<file path="src/rtl/riscv_defines.sv">
// riscv_defines: shared LSU access-size encoding and response metadata
package riscv_defines;

    typedef enum logic [1:0] {
        LSU_B = 2'b00,
        LSU_H = 2'b01,
        LSU_W = 2'b10,
        LSU_D = 2'b11
    } lsu_size_e;

    // offset is sized for the widest (64-bit) bus; the top bit stays 0 on a 32-bit bus
    typedef struct packed {
        logic      we;
        lsu_size_e size;
        logic      sgn;
        logic [2:0] offset;
    } lsu_resp_meta_t;

    function automatic logic [7:0] size_mask(input lsu_size_e s);
        return s == LSU_B ? 8'h01 : s == LSU_H ? 8'h03 : s == LSU_W ? 8'h0F : 8'hFF;
    endfunction

endpackage

</file>
<file path="src/rtl/lsu_resp_fifo.sv">
// lsu_resp_fifo: in-order FIFO of response metadata for accepted bus accesses
module lsu_resp_fifo
    import riscv_defines::*;
#(
    parameter int DEPTH = 2
) (
    input  logic           clk,
    input  logic           rst,
    input  logic           push_i,
    input  logic           pop_i,
    input  lsu_resp_meta_t data_i,
    output lsu_resp_meta_t data_o,
    output logic           full_o,
    output logic           empty_o
);

    localparam int PW = DEPTH > 1 ? $clog2(DEPTH) : 1;
    localparam int CW = $clog2(DEPTH + 1);

    lsu_resp_meta_t mem_q [DEPTH];
    logic [PW-1:0]  wptr_q, rptr_q;
    logic [CW-1:0]  cnt_q;
    logic           do_push, do_pop;

    // a push into a full FIFO is allowed only when the head leaves in the same cycle
    assign do_push = push_i & (~full_o | pop_i);
    assign do_pop  = pop_i & ~empty_o;
    assign full_o  = cnt_q == CW'(DEPTH);
    assign empty_o = cnt_q == '0;
    assign data_o  = mem_q[rptr_q];

    function automatic logic [PW-1:0] nxt(input logic [PW-1:0] p);
        return p == PW'(DEPTH - 1) ? '0 : p + 1'b1;
    endfunction

    // pointer and occupancy bookkeeping
    always_ff @(posedge clk) begin
        if (rst) begin
            wptr_q <= '0;
            rptr_q <= '0;
            cnt_q  <= '0;
        end else begin
            wptr_q <= do_push ? nxt(wptr_q) : wptr_q;
            rptr_q <= do_pop ? nxt(rptr_q) : rptr_q;
            cnt_q  <= cnt_q + CW'(do_push) - CW'(do_pop);
        end
    end

    // storage array, written at the tail
    always_ff @(posedge clk) begin
        if (do_push) mem_q[wptr_q] <= data_i;
    end

endmodule

</file>
<file path="src/rtl/lsu_obi.sv">
// lsu_obi: load/store unit bridging a valid/ready core port to an OBI data port
module lsu_obi
    import riscv_defines::*;
#(
    parameter int DATA_W          = 32,
    parameter int ADDR_W          = 32,
    parameter int MAX_OUTSTANDING = 2
) (
    input  logic              clk,
    input  logic              rst,
    input  logic              lsu_valid_i,
    output logic              lsu_ready_o,
    input  logic              lsu_we_i,
    input  logic [1:0]        lsu_size_i,
    input  logic              lsu_signed_i,
    input  logic [ADDR_W-1:0] lsu_addr_i,
    input  logic [DATA_W-1:0] lsu_wdata_i,
    output logic              lsu_rvalid_o,
    output logic [DATA_W-1:0] lsu_rdata_o,
    output logic              lsu_err_o,
    output logic              busy_o,
    output logic              data_req_o,
    input  logic              data_gnt_i,
    output logic [ADDR_W-1:0] data_addr_o,
    output logic              data_we_o,
    output logic [DATA_W/8-1:0] data_be_o,
    output logic [DATA_W-1:0] data_wdata_o,
    input  logic [DATA_W-1:0] data_rdata_i,
    input  logic              data_rvalid_i
);

    localparam int BW = DATA_W / 8;
    localparam int OW = $clog2(BW);
    localparam int LW = $clog2(DATA_W);
    localparam int CW = $clog2(MAX_OUTSTANDING + 1);

    logic [CW-1:0]     cnt_q;
    logic              req_q, we_q, rvalid_q, err_q;
    logic [ADDR_W-1:0] addr_q;
    logic [BW-1:0]     be_q;
    logic [DATA_W-1:0] wdata_q, rdata_q;

    lsu_size_e         size;
    logic [OW-1:0]     off;
    logic              bad, acc, acc_ok, acc_bad, resp;
    logic              fifo_full, fifo_empty;
    lsu_resp_meta_t    head;
    logic [DATA_W-1:0] sh, m, ld;
    logic [LW-1:0]     msb;

    assign size = lsu_size_e'(lsu_size_i);
    assign off  = lsu_addr_i[OW-1:0];
    assign bad  = (size == LSU_D & DATA_W == 32)
                | (size == LSU_H & lsu_addr_i[0])
                | (size == LSU_W & |lsu_addr_i[1:0])
                | (size == LSU_D & |lsu_addr_i[2:0]);

    // an erroneous access waits until the bus drains so its response stays in order
    assign lsu_ready_o = ~rst & ~fifo_full & (~req_q | data_gnt_i)
                       & ~(lsu_valid_i & bad & cnt_q != '0);
    assign acc     = lsu_valid_i & lsu_ready_o;
    assign acc_ok  = acc & ~bad;
    assign acc_bad = acc & bad;
    assign resp    = data_rvalid_i & ~fifo_empty;

    lsu_resp_fifo #(.DEPTH(MAX_OUTSTANDING)) u_fifo (
        .clk     (clk),
        .rst     (rst),
        .push_i  (acc_ok),
        .pop_i   (data_rvalid_i),
        .data_i  ({lsu_we_i, size, lsu_signed_i, 3'(off)}),
        .data_o  (head),
        .full_o  (fifo_full),
        .empty_o (fifo_empty)
    );

    // lane extraction and sign/zero extension of the returning load
    assign sh  = data_rdata_i >> {head.offset, 3'b000};
    assign m   = ~({DATA_W{1'b1}} << (8 << head.size));
    assign msb = LW'((8 << head.size) - 1);
    assign ld  = (sh & m) | ({DATA_W{head.sgn & sh[msb]}} & ~m);

    assign lsu_rvalid_o = rvalid_q;
    assign lsu_err_o    = err_q;
    assign lsu_rdata_o  = rdata_q;
    assign busy_o       = cnt_q != '0 | rvalid_q;
    assign data_req_o   = req_q;
    assign data_addr_o  = addr_q;
    assign data_we_o    = we_q;
    assign data_be_o    = be_q;
    assign data_wdata_o = wdata_q;

    // request phase, outstanding count and registered core response
    always_ff @(posedge clk) begin
        if (rst) begin
            cnt_q    <= '0;
            req_q    <= 1'b0;
            we_q     <= 1'b0;
            addr_q   <= '0;
            be_q     <= '0;
            wdata_q  <= '0;
            rvalid_q <= 1'b0;
            err_q    <= 1'b0;
            rdata_q  <= '0;
        end else begin
            cnt_q    <= cnt_q + CW'(acc_ok) - CW'(resp);
            rvalid_q <= acc_bad | resp;
            err_q    <= acc_bad;
            rdata_q  <= resp & ~head.we ? ld : '0;
            if (acc_ok) begin
                req_q   <= 1'b1;
                we_q    <= lsu_we_i;
                addr_q  <= {lsu_addr_i[ADDR_W-1:OW], {OW{1'b0}}};
                be_q    <= BW'(size_mask(size)) << off;
                wdata_q <= lsu_wdata_i << {off, 3'b000};
            end else if (data_gnt_i) begin
                req_q <= 1'b0;
            end
        end
    end

    assert property (@(posedge clk) disable iff (rst) data_rvalid_i |-> !fifo_empty);

endmodule

</file>
<file path="config.mk">
export PLATFORM = asap7
export DESIGN_NAME = lsu_obi
export DESIGN_NICKNAME = d
export VERILOG_FILES = /design/src/rtl/riscv_defines.sv /design/src/rtl/lsu_resp_fifo.sv /design/src/rtl/lsu_obi.sv
export SDC_FILE = /design/constraint.sdc
export NUM_CORES = 1
export LEC_CHECK = 0
export ABC_AREA = 1
export BUFFER_PORTS_ARGS = -buffer_cell BUFx4_ASAP7_75t_R
export CORE_ASPECT_RATIO = 2
export CORE_MARGIN = 1
export CORE_UTILIZATION = 30
export CORNER = TC
export DETAILED_ROUTE_END_ITERATION = 10
export PLACE_DENSITY_LB_ADDON = 0.3
export SYNTH_ARGS = -nofsm -noshare
export SYNTH_HDL_FRONTEND = slang
export SYNTH_HIERARCHICAL = 1
export SYNTH_MINIMUM_KEEP_SIZE = 0
export SYNTH_SLANG_ARGS = --single-unit
export TNS_END_PERCENT = 100
</file>
<file path="constraint.sdc">
# times in ps, capacitances in fF
create_clock -name clk -period 1111 [get_ports clk]
set_clock_uncertainty 20 [all_clocks]
set_input_delay 166.65 -clock clk [delete_from_list [all_inputs] [get_ports clk]]
set_output_delay 166.65 -clock clk [all_outputs]
set_load 5 [all_outputs]
</file>
== Yosys cells after proc, flatten, opt, wreduce, memory -nomap -nowiden ==
Memory sizes are Yosys's and may differ from the RTL's. A register that Yosys moved wholly into a read port is not among the register bits.
Index checks and enable logic that the tools add are counted.

* Register bits: 108
* Memory bits (writable): 12
* Input bits: 105
* Output and inout port bits: 106
* Word-level logic and storage cells: 84
* Memories kept: 1

* Add/sub/neg operators: 7
* Order comparisons: 1
* Equality and inequality tests: 4
* Shift operators: 5
* Muxes and demuxes: 12
* Bitwise operators: 35
* Reduce and logical (&&, ||, !) cells: 7

{| class="wikitable"
|+ Memory list
! memory !! words !! width !! read ports !! clocked after memory_dff !! wr ports !! line !! source
|-
| u_fifo.mem_q || 2 || 6 || 1 || 1 || 1 || lsu_resp_fifo.sv:20 || <nowiki>lsu_resp_meta_t mem_q [DEPTH];</nowiki>
|}

{| class="wikitable"
|+ Operator list
! kind !! number
|-
| $and 32x32->32 || 2
|-
| $not 32->32 || 2
|-
| $or 32x32->32 || 1
|-
| $shl 32x32->32 const A || 1
|-
| $shl 32x5->32 || 1
|-
| $shl 4x2->32 const A || 1
|-
| $shr 32x6->32 || 1
|-
| $and 1x1->1 || 15
|-
| $mux 1 || 9
|-
| $mux 4 || 2
|-
| $not 1->1 || 8
|-
| $or 1x1->1 || 7
|-
| $eq 2x2->1 const B || 3
|-
| $lt 5x6->1 const B || 1
|-
| $bmux 1 s5 || 1
|-
| $sub 5x2->5 const B || 1
|-
| $add 2x1->2 || 2
|-
| $logic_not 2->1 || 2
|-
| $reduce_bool 2->1 || 2
|-
| $reduce_or 2->1 || 2
|-
| $shl 4x2->4 || 1
|-
| $sub 2x1->2 || 2
|-
| $reduce_or 3->1 || 1
|-
| $add 1x1->1 const B || 2
|-
| $eq 2x1->1 const B || 1
|}

== Logic depth before layout (Yosys ltp) ==
Gate-level depths: netlist of the first run.

* Word-level depth: 14
* Mapped depth: 15
* Depth with buffers taken out: 13

== Hierarchy ==
The synthesis of the first run kept the hierarchy.

{| class="wikitable"
|+ Modules (own cells, without submodules)
! module !! instances !! cells an instance !! area each (µm²) !! seq. area each (µm²)
|-
| lsu_obi || 1 || 695 || 79.169 || 30.326
|-
| lsu_resp_fifo || 1 || 104 || 13.428 || 5.540
|}

== Worst setup path before layout of the first run ==
OpenSTA, ideal clock, no wires.

* Kind: input to register
* Start: input lsu_addr_i[0]
* End: memory u_fifo/mem_q[1][4] in the netlist's numbering
* Setup time: 17.5 ps
* Arrival: 466.9 ps
* Required time: 1073.5 ps
* Slack: 606.6 ps
* Stages on the path: 13
* Path buffers: 4
* Cell sequence: BUFx4f -> OAI21x1 -> NAND2x2 -> AOI21x1 -> NAND3x2 -> INVx2 -> BUFx2 -> OAI21x1 -> OR2x2 -> BUFx6f -> BUFx12f -> NAND2x1 -> OA21x2

* Word-level cells in the longest chain between the ends: 13
* Elaborated cells between the ends (all ways): 18
* Classes of those cells: mux: 2; bitwise: 14; reduce/logical: 2

{| class="wikitable"
|+ RTL lines
! item !! line !! source
|-
| start: declaration || lsu_obi.sv:16 || <nowiki>input logic [ADDR_W-1:0] lsu_addr_i,</nowiki>
|-
| $and 1x1->1 or $reduce_or 2->1 (tied branches) || lsu_obi.sv:54, lsu_obi.sv:55 ||
|-
| $or 1x1->1 or $and 1x1->1 (tied branches) || lsu_obi.sv:54, lsu_obi.sv:55 ||
|-
| $or 1x1->1 || lsu_obi.sv:55 || <nowiki>| (size == LSU_W & |lsu_addr_i[1:0])</nowiki>
|-
| $or 1x1->1 (*) || lsu_obi.sv:56 || <nowiki>| (size == LSU_D & |lsu_addr_i[2:0]);</nowiki>
|-
| $and 1x1->1 (*) (2 in a row) || lsu_obi.sv:60 || <nowiki>& ~(lsu_valid_i & bad & cnt_q != '0);</nowiki>
|-
| $not 1->1 (*) || lsu_obi.sv:60 ||
|-
| $and 1x1->1 (*) || lsu_obi.sv:60 ||
|-
| named net lsu_ready_o || lsu_obi.sv:12 || <nowiki>output logic lsu_ready_o,</nowiki>
|-
| $and 1x1->1 (*) || lsu_obi.sv:61 || <nowiki>assign acc = lsu_valid_i & lsu_ready_o;</nowiki>
|-
| $and 1x1->1 (*) || lsu_obi.sv:62 || <nowiki>assign acc_ok = acc & ~bad;</nowiki>
|-
| named net acc_ok || lsu_obi.sv:45 || <nowiki>logic bad, acc, acc_ok, acc_bad, resp;</nowiki>
|-
| $and 1x1->1 (*) || lsu_resp_fifo.sv:26 || <nowiki>assign do_push = push_i & (~full_o | pop_i);</nowiki>
|-
| $mux 1 (*) || lsu_resp_fifo.sv:51 || <nowiki>if (do_push) mem_q[wptr_q] <= data_i;</nowiki>
|-
| $mux 1 (not written as such) (*) || lsu_resp_fifo.sv:51 ||
|-
| end: declaration || lsu_resp_fifo.sv:20 ||
|}

Mark *: on every way through the listed nets, which the timed path passes. The rest lies on a longest branch.

==> results of run 1 <==
==> logic make-up (layout without fill, tap and decap cells) <==
logic type	Yosys count	after routing	synth area share
flops	123	123	0.387
other cells	1	4	0.000472
buf+inv	193	384	0.115
simple gates	208	208	0.201
xor+xnor	4	4	0.00693
compound gates	270	270	0.289
==> critical path, stage by stage, from the launching register on <==
cell      delay, ps
DFFHQNx1        101
NOR2x1           24
AO21x1           63
INVx2            62
AND3x1           64
AND2x2           36
AOI21x1          11
AOI21x1          61
NAND2x1          64
AOI21x1          25
==> flip-flops by register name (all words and copies together), names as in the netlist, named ones only <==
name	flops
lsu_rvalid_o	1
data_we_o	1
data_addr_o	30
u_fifo/rptr_q	1
u_fifo/wptr_q	1
lsu_rdata_o	32
cnt_q	2
u_fifo/cnt_q	2
lsu_err_o	1
data_wdata_o	32
u_fifo/mem_q	14
data_be_o	4
data_req_o	1
==> cell usage after synthesis (all sizes together) <==
master,instances
AND3,26
TIELO,1
NAND2,36
OA211,2
AND2,93
DFFHQN,123
INV,142
AOI211,1
AOI21,34
AO21,109
OR3,11
OAI21,14
NAND3,2
OA21,110
OR2,1
NOR2,39
XOR2,4
BUF,51
==> metal layers <==
metal | track usage | wire [um] | vias up
M1 | - | - | 2883
M2 | 0.139 | 844 | 3578
M3 | 0.169 | 1270 | 335
M4 | 0.0332 | 221 | 77
M5 | 0.0298 | 89 | 0
M6 | 0 | 0 | 0
M7 | 0 | 0 | -
==> per-stage QoR <==
stage                     power (mW)  hold WS [ps]  cell area, um^2  utilization
after floorplan                0.358          43.8             92.7            -
after global placement         0.396          46.6              115        0.379
after detailed placement       0.397          47.3              115        0.379
after CTS                      0.610          47.7              123        0.405
after global routing           0.624          49.1              123        0.405
final                          0.606          47.1              123        0.405
==> final timing paths <==
| check | startpoint | endpoint | slack [ps] |
|---|---|---|---|
| max | flop | lsu_rdata_o[8] | 551 |
| min | u_fifo/mem_q[0][0] | u_fifo/mem_q[0][0] | 47 |
| max reg2reg | flop | lsu_rdata_o[8] | 551 |
| min reg2reg | u_fifo/mem_q[0][0] | u_fifo/mem_q[0][0] | 47 |
==> layout make-up <==
type | count | share of cell area
flip-flops and latches | 123 | 0.291
inverters | 142 | 0.0511
repair buffers | 210 | 0.174
clock inverters | 8 | 0.00604
tie cells | 4 | 0.00142
multi-input cells | 482 | 0.374
clock buffers | 24 | 0.0596
well taps | 182 | 0.0431
==> power breakdown <==
group / leakage [nW] / internal [mW] / switching (mW)
Sequential: 27.2 / 0.161 / 0.0107
Combinational: 87.5 / 0.0997 / 0.121
Clock: 12.5 / 0.145 / 0.0683
==> impl_results.md, run 1 <==
- Core Area: 304 um^2
- Via count: 6,873
- Sequential cell area: 35.9 um^2
- Post-synth top area cell: DFFHQNx1
- Initial Util: 0.305
- Hold path depth: 2
- Maximum capacitance violations: 0
- Hpwl dp: 1.89 mm
- Setup TNS: 0 ps
- Final net count: 1,085
- Critical Path RT: 1148 ps
- Leak pwr: approximately 130 nW
- Yosys top cell area share: 0.387
- Crit path DAT: 598 ps
- Placed Cells: 1,143
- Final setup viols: 0
- CP endpoint kind: flop
- Final WS setup: 551 ps
- Slew headroom: 0.270
- Mean post-synth cell area: roughly 0.12 um^2
- IO Port Bufs: 208
- Synth top area cells: DFFHQNx1 (39%), OA21x2 (12%), AO21x1 (10%)
- Die width: 14.4 um
- H-tree depth: 4
- Synth warn: 33
- DRC errors left: 0
- Fin crit share: 0.504
- Initial DRT Pass Iterations: 4
- Setup CP Type: reg2reg
- Post_cts resized: 0
- Share of cells above drive strength 1: 0.464
- Die Ht: 26.8 um
- Largest net degree at the start of global routing: 71
- Worst Path Max Fanout: 18
- Mapped Cells: 799
- Final wirelength: 2.43 mm
- Vias in the first global route: between 6,000 and 7,000
- FP Rows: between 90 and 100
- Yosys cell types: 27
- Worst vdd ir: 1390 uV
- Power Density: 4920 nW/um^2
- Clock root buffer: BUFx8
- Final Max Tran Viols: 0
- Outcome: finished, final reports clean
- Setup repair after global routing missed its margin: no
- R2R cell count: 9
- I/O pins: between 200 and 250
- Multi-input gate area: 46.1 um^2
- Detail Route Antenna Nets: 0
- Global placer's final weighted congestion: 0.543
- Fillers: roughly 1,500
- Post-detailed-route wirelength per cell: 2.06 um
- Hold Fails Final Rpt: 0
- Area delta synth->final: 33.0%
- CTS clk-pin slew, worst paths: 12 ps
- Worst-Margin Slew: around 230 ps
- #FFs+latches synth: about 120
- Register area share after synthesis: 0.387
- N_diodes: 0
- Die area: 387 um^2
- Clock Path Buffers: 2
- CTS sink count: 123
- CTS tree: built
- Max Fclk: around 1800 MHz
- Worst-Skew Late Latency: 77 ps
- Number of DRC violations after detailed-routing iteration 0: a little under 100
- Most frequent cells in the layout: BUFx4 (208), INVx1 (137), DFFHQNx1 (123)
- Min-Delay Path Class: reg2reg
- Postcts setup bufs: 0
- Drt via density: about 5.8
- First-pass GRT wire length: 3.63 mm
- Fin crit period: 560 ps
- Num CTS Buffers: 17
- Startpoint Class: flop
- CTS hold repair buffers: 0
- GRT Residual Overflow: 0
- Synthesized cell area: 92.6 um^2
- Post-Layout Cell Count: 1,175
- Worst slack, placed: 484 ps
- GRT Util Overall: 0.0765
- Commonest non-fill, non-tap cell in the layout: BUFx4
Note: power is estimated with default switching activity, not from simulation.
==> inputs of run 2 (changes only) <==
--- a/config.mk
+++ b/config.mk
@@ -5,7 +5,7 @@
 export SDC_FILE = /design/constraint.sdc
 export NUM_CORES = 1
 export LEC_CHECK = 0
-export ABC_AREA = 1
+export ABC_AREA = 0
 export BUFFER_PORTS_ARGS = -buffer_cell BUFx4_ASAP7_75t_R
 export CORE_ASPECT_RATIO = 2
 export CORE_MARGIN = 1
==> constraint.sdc (replaced) <==
# times in ps, capacitances in fF
create_clock -name clk -period 530 [get_ports clk]
set_clock_uncertainty 20 [all_clocks]
set_input_delay 79.5 -clock clk [delete_from_list [all_inputs] [get_ports clk]]
set_output_delay 79.5 -clock clk [all_outputs]
set_load 5 [all_outputs]
==> run 2 against run 1 <==
Sequential share of layout area increased by 0.79 points. First-iteration DRC count increased by 13%. Hold slack got worse by 35 ps. Die area decreased by 3.9%. Synthesized area decreased by 4.3%. Via count decreased by 0.81%. Critical endpoint is now u_fifo/mem_q[1][0]. Fmax increased by 37%. Wire length increased by 2.2%. Sequential cell count unchanged. Final cell count decreased by 5.3%. Largest cell class unchanged. Clock-buffer cell count increased by 1. Non-clock buffer count increased by 7.
==> impl_results.md, run 2 <==
- Max Fclk: 2450 MHz (+37%)
- #FFs+latches synth: 123 (unchanged)
- Power Density: 8060 nW/um^2 (+64%)
- Register area share after synthesis: 0.405 (+0.0175)
- Worst-Skew Late Latency: 79 ps (+2 ps)
- Critical Path RT: 580 ps (-569 ps)
- H-tree depth: 4 (unchanged)
- Slew headroom: 0.339 (+0.0688)
- CTS tree: built
- Setup CP Type: reg2reg
- Hpwl dp: 1.93 mm (+2.0%)
- Startpoint Class: flop
- Synth warn: 33 (unchanged)
- Post-detailed-route wirelength per cell: 2.23 um (+7.9%)
- Area delta synth->final: 35.4%
- Die area: 372 um^2 (-3.9%)
- Worst vdd ir: 2580 uV (+85%)
- Post_cts resized: 0 (unchanged)
- Multi-input gate area: 42.5 um^2 (-7.7%)
- CTS hold repair buffers: 0 (unchanged)
- Final net count: 1,027 (-5.3%)
- FP Rows: 89 (-2.2%)
- Initial DRT Pass Iterations: 3 (-1)
- Clock Path Buffers: 2 (unchanged)
- GRT Util Overall: 0.0812 (+0.00474)
- FFs w/ async S/R, synth: 0 (unchanged)
- Outcome: finished, final reports clean
- CTS sink count: 123 (unchanged)
- N_diodes: 0 (unchanged)
- Fin crit period: 408 ps (-153 ps)
- Max stage delay cell, worst path: DFFHQNx1
- Commonest non-fill, non-tap cell in the layout: BUFx4
- Clock root buffer: BUFx8
- Mean post-synth cell area: 0.121 um^2 (+4.3%)
- Vias in the first global route: 6,615 (+0.015%)
- Post-synth top area cell: DFFHQNx1
- Detail Route Antenna Nets: 0 (unchanged)
- Die Ht: 26.3 um (-2.0%)
- Setup repair after global routing missed its margin: no
- Sequential cell area: 35.9 um^2 (unchanged)
- Die width: 14.2 um (-1.9%)
- Yosys cell types: 37 (+37%)
- Hold Fails Final Rpt: 0 (unchanged)
- Leak pwr: 123 nW (-2.9%)
- Worst Path Max Fanout: 20 (+2)
- Cells along the critical path: INVx2 > AND2x2 > NOR2x1 > OA211x2 > NAND2x2 > INVx3 > INVx2 > AO31x2 > NOR2x2 > OA21x2
- Initial Util: 0.305 (about the same)
- First-pass GRT wire length: 3.66 mm (+0.66%)
- CTS clk-pin slew, worst paths: 13 ps (about the same)
- Setup TNS: 0 ps (unchanged)
- GRT Residual Overflow: 0 (unchanged)
- Main synth FF type: DFFHQNx1
- Maximum capacitance violations: 0 (unchanged)
- Largest net degree at the start of global routing: 61 (-14%)
- Final wirelength: 2.48 mm (+2.2%)
- Synth top area cells: DFFHQNx1 (40%), AO21x1 (12%), OA211x2 (7.6%)
- CP endpoint kind: flop
- I/O pins: 211 (unchanged)
- Layout Utilization: 0.413 (+0.00718)
- Via count: 6,817 (-0.81%)
- Crit path DAT: 457 ps (-140 ps)
- Min-Delay Path Class: in2reg
- Final setup viols: 0 (unchanged)
- IO Port Bufs: 208 (unchanged)
- Mapped Cells: 733 (-8.3%)
- DRC errors left: 0 (unchanged)
- Synthesized cell area: 88.6 um^2 (-4.3%)
- Fin crit share: 0.769 (+0.265)
- Global placer's final weighted congestion: 0.556 (+2.3%)
- Drt via density: 6.12 (+4.7%)
- Count leader, synth: INVx1
- Number of DRC violations after detailed-routing iteration 0: 112 (+13%)
- Most frequent CP cell: INVx2
- Num CTS Buffers: 17 (unchanged)
- Hold_ws: 11.7 ps (-35.4 ps)
- Final Max Tran Viols: 0 (unchanged)
- Most frequent cells after synthesis: INVx1 (133), DFFHQNx1 (123), AO21x1 (118), AND2x2 (61), OA211x2 (58)
- Fillers: 1,458 (-4.6%)
- Most frequent cells in the layout: BUFx4 (208), INVx1 (133), DFFHQNx1 (123)
- Power, Total: 0.967 mW (+60%)
- Core Area: 291 um^2 (-4.3%)
- Yosys top cell area share: 0.405 (+0.0175)
- Worst-Margin Slew: 212 ps (-22.0 ps)
- CP peak stage delay: 65 ps (-36 ps)
- Postcts setup bufs: 0 (unchanged)
- Share of cells above drive strength 1: 0.471 (+0.00634)
==> run 2: path summary, 6_finish.rpt <==
| kind | startpoint | endpoint | slack, ps | depth (start not counted) |
|---|---|---|---|---|
| min reg2reg | data_be_o[2] | data_be_o[2] | 38 | 1 |
| max | u_fifo/cnt_q[1] | u_fifo/mem_q[1][0] | 122 | 10 |
| max reg2reg | u_fifo/cnt_q[1] | u_fifo/mem_q[1][0] | 122 | 10 |
| min | data_rdata_i[31] | lsu_rdata_o[31] | 12 | 2 |
==> run 2: cell type report <==
type	instances	area share
multi-input cells	423	0.354
flip-flops and latches	123	0.299
repair buffers	217	0.184
clock buffers	25	0.0619
inverters	136	0.0501
well taps	178	0.0433
clock inverters	7	0.00596
tie cells	4	0.00146
==> run 2: metrics by stage <==
step,instance area (um^2),instances,setup slack [ps]
floorplan,88.7,736,154
global placement,112,1081,94.1
detailed placement,112,1081,87.1
CTS,120,1113,125
global route,120,1113,107
finish,120,1113,122
==> run 2: where the power goes <==
part           switching (mW)  leakage (nW)  total (mW)  internal [mW]
Clock                   0.145          12.6       0.451          0.306
Combinational          0.0971          83.6       0.200          0.103
Sequential            0.00985          27.3       0.317          0.307
==> run 2: cells by family after synthesis <==
kind of cell              Yosys count  share of synthesized area
AOI/OAI and AO/OA                 263                      0.312
xor gates and xnor gates            5                    0.00938
buffers and inverters             186                      0.115
DFF                               123                      0.405
other                               1                   0.000494
and+or+nand+nor                   155                      0.158
==> run 2: layer usage <==
| metal | share of wire | routed length (um) | track usage |
|---|---|---|---|
| M4 | 0.11 | 275 | 0.0438 |
| M6 | 0 | 0 | 0 |
| M5 | 0.046 | 113 | 0.0333 |
| M2 | 0.34 | 836 | 0.146 |
| M7 | 0 | 0 | 0 |
| M3 | 0.51 | 1250 | 0.173 |
==> run 2: worst max-delay path: cells and delay by family (launching register included) <==
kind	cells	cell delay, ps
flip-flops	1	65
AND/OR/NAND/NOR	4	90
buffers and inverters	3	83
AO/OA/AOI/OAI	3	136
==> inputs of run 3 (changes only) <==
--- a/config.mk
+++ b/config.mk
@@ -5,7 +5,7 @@
 export SDC_FILE = /design/constraint.sdc
 export NUM_CORES = 1
 export LEC_CHECK = 0
-export ABC_AREA = 0
+export ABC_AREA = 1
 export BUFFER_PORTS_ARGS = -buffer_cell BUFx4_ASAP7_75t_R
 export CORE_ASPECT_RATIO = 2
 export CORE_MARGIN = 1
==> constraint.sdc (replaced) <==
# times in ps, capacitances in fF
create_clock -name clk -period 351 [get_ports clk]
set_clock_uncertainty 20 [all_clocks]
set_input_delay 52.65 -clock clk [delete_from_list [all_inputs] [get_ports clk]]
set_output_delay 52.65 -clock clk [all_outputs]
set_load 5 [all_outputs]
==> run 3 against run 2 <==
Via count increased by 6.3%. Total power up 110%. Design area up 9.4%. Clock power is 49% higher. Final cell count up 13%. Non-clock buffer count rose by 80. Wire length rose by 1.4%. Sequential share of layout area decreased by 2.6 points. Core utilization grew 1.9 points. Sequential cell count did not move. Critical path type unchanged. Critical endpoint is now data_wdata_o[3]. Largest cell class unchanged.
==> impl_results.md, run 3 (synthesis results as in run 1) <==
- Maximum capacitance violations: 0 (unchanged)
- CTS tree: built
- GRT Residual Overflow: 0 (unchanged)
- DRC errors left: 0 (unchanged)
- I/O pins: 211 (unchanged)
- Hold_ws: 2.38 ps (-9.31 ps)
- Post-detailed-route wirelength per cell: 1.99 um (-11%)
- Flop pwr share: 0.270 (-0.057)
- Via count: 7,247 (+6.3%)
- Worst vdd ir: 4910 uV (+91%)
- CTS sink count: 123 (unchanged)
- N_diodes: 0 (unchanged)
- Power Density: 15,100 nW/um^2 (+88%)
- Hpwl dp: 2.02 mm (+4.9%)
- Final setup viols: 0 (unchanged)
- Comb power frac: 0.392 (+0.185)
- Global placer's final weighted congestion: 0.558 (+0.38%)
- Initial DRT Pass Iterations: 3 (unchanged)
- First-pass GRT wire length: 3.77 mm (+3.1%)
- Initial Util: 0.305 (about the same)
- Share of cells above drive strength 1: 0.513 (+0.0424)
- Slew headroom: 0.630 (+0.291)
- CP endpoint kind: flop
- P_int: 1.35 mW (+89%)
- Area delta synth->final: 41.7%
- Setup TNS: 0 ps (unchanged)
- Critical R2R Capture: data_wdata_o[3]
- Outcome: finished, final reports clean
- Final net count: 1,172 (+14%)
- Final Max Tran Viols: 0 (unchanged)
- Setup CP Type: reg2reg
- Clock Path Buffers: 2 (unchanged)
- Worst Path Max Fanout: 25 (+25%)
- Largest net degree at the start of global routing: 50 (-18%)
- Commonest non-fill, non-tap cell in the layout: BUFx4
- IO Port Bufs: 208 (unchanged)
- Fin crit period: 343 ps (-65.0 ps)
- H-tree depth: 4 (unchanged)
- Critical Path RT: 402 ps (-178 ps)
- R2R cell count: 11 (+1)
- Fin crit share: 0.976 (+0.207)
- FP Rows: 91 (+2.2%)
- Critical path destination: data_wdata_o[3]
- Min-Delay Path Class: in2reg
- Worst-Margin Slew: 118 ps (-93.2 ps)
- Number of DRC violations after detailed-routing iteration 0: 90 (-20%)
- Power, Total: 1.99 mW (+110%)
- Num CTS Buffers: 17 (unchanged)
- CTS clk-pin slew, worst paths: 12 ps (about the same)
- Hold Fails Final Rpt: 0 (unchanged)
- Startpoint Class: flop
- Crit path DAT: 394 ps (-64 ps)
- Clock root buffer: BUFx8
- Most frequent cells in the layout: BUFx4 (207), INVx1 (136), DFFHQNx1 (122)
- Detail Route Antenna Nets: 0 (unchanged)
- Leak pwr: 138 nW (+12%)
- Reg2reg setup slack: 8 ps (-114 ps)
- Drt via density: 5.74 (-6.2%)
- Die area: 387 um^2 (+4.0%)
- Setup repair after global routing missed its margin: yes
- Final wirelength: 2.51 mm (+1.4%)
- Hold path depth: 3 (+1)
- Reg-to-reg critical path startpoint: u_fifo/cnt_q[0]
- Max Fclk: 2920 MHz (+19%)
- Worst-Skew Late Latency: 79 ps (about the same)
- Core Area: 304 um^2 (+4.5%)
- Vias in the first global route: 6,949 (+5.0%)
- Die Ht: 26.8 um (+2.1%)
- Clock share of power: 0.338 (-0.128)
- Switching Share: 0.319 (+0.0591)
- GRT Util Overall: 0.0798 (-0.00141)
- Switching pwr: 0.634 mW (+150%)
- Crit path launch: u_fifo/cnt_q[0]
- Die width: 14.4 um (+1.9%)
[run 3: final cells by class]
class	count	area [um^2]
multi-input cells	482	46.3
repair buffers	297	29.1
fillers	1562	173
inverters	142	6.34
clock inverters	4	0.365
well taps	182	5.31
clock buffers	28	7.73
tie cells	4	0.175
flip-flops and latches	123	35.9
[run 3: repair_timing]
item,CTS,global route
hold buffers,42,7
endpoints found under the setup margin,1,69
hold endpoints to repair,43,7
pin swaps,0,0
gates resized for setup,1,9
gates cloned,0,1
setup buffers,0,1
[run 3: how the worst min path moves through the flow]
stage | start | slack [ps] | end
global route | lsu_wdata_i[2] | 0.1 | data_wdata_o[2]
detailed placement | u_fifo/mem_q[0][5] | 46 | u_fifo/mem_q[0][5]
finish | lsu_wdata_i[2] | 2 | data_wdata_o[2]
global placement | u_fifo/mem_q[0][6] | 45 | u_fifo/mem_q[0][6]
CTS | lsu_wdata_i[6] | 0.01 | data_wdata_o[6]
floorplan | rst | 27 | u_fifo/cnt_q[1]
[run 3: per-layer routing]
metal / vias to the layer above / wire [um] / GRT usage
M5: 0 / 82 / 0.0275
M1: 3057 / - / -
M4: 79 / 227 / 0.0374
M7: - / 0 / 0
M2: 3763 / 848 / 0.140
M3: 348 / 1350 / 0.181
M6: 0 / 0 / 0
[run 3: metrics by stage]
| step | instances | area, um^2 | util | worst slack (ps) |
|---|---|---|---|---|
| after floorplan | 802 | 93.1 | - | -52.8 |
| after global placement | 1179 | 119 | 0.392 | 0.513 |
| after detailed placement | 1179 | 119 | 0.392 | -1.82 |
| after CTS | 1253 | 130 | 0.428 | -1.71 |
| after global routing | 1262 | 131 | 0.432 | -2.08 |
| final | 1262 | 131 | 0.432 | 8.39 |
[run 3: power by group through the flow]
stage                     combinational [mW]  clock, mW  sequential (mW)
after floorplan                        0.602          0            0.541
after global placement                 0.769          0            0.547
after detailed placement               0.771          0            0.548
after CTS                              0.780      0.680            0.537
after global routing                   0.816      0.693            0.539
final                                  0.777      0.672            0.536
[run 3: worst max-delay path, cell delays in order (launching register included)]
cell,delay [ps]
DFFHQNx1,65
INVx5,13
NOR2x2,12
NOR2x1,17
OAI21x1,18
AOI21x1,32
NAND3x2,18
BUFx10,33
BUFx4f,34
AND2x2,23
AO21x1,21
AND2x2,19
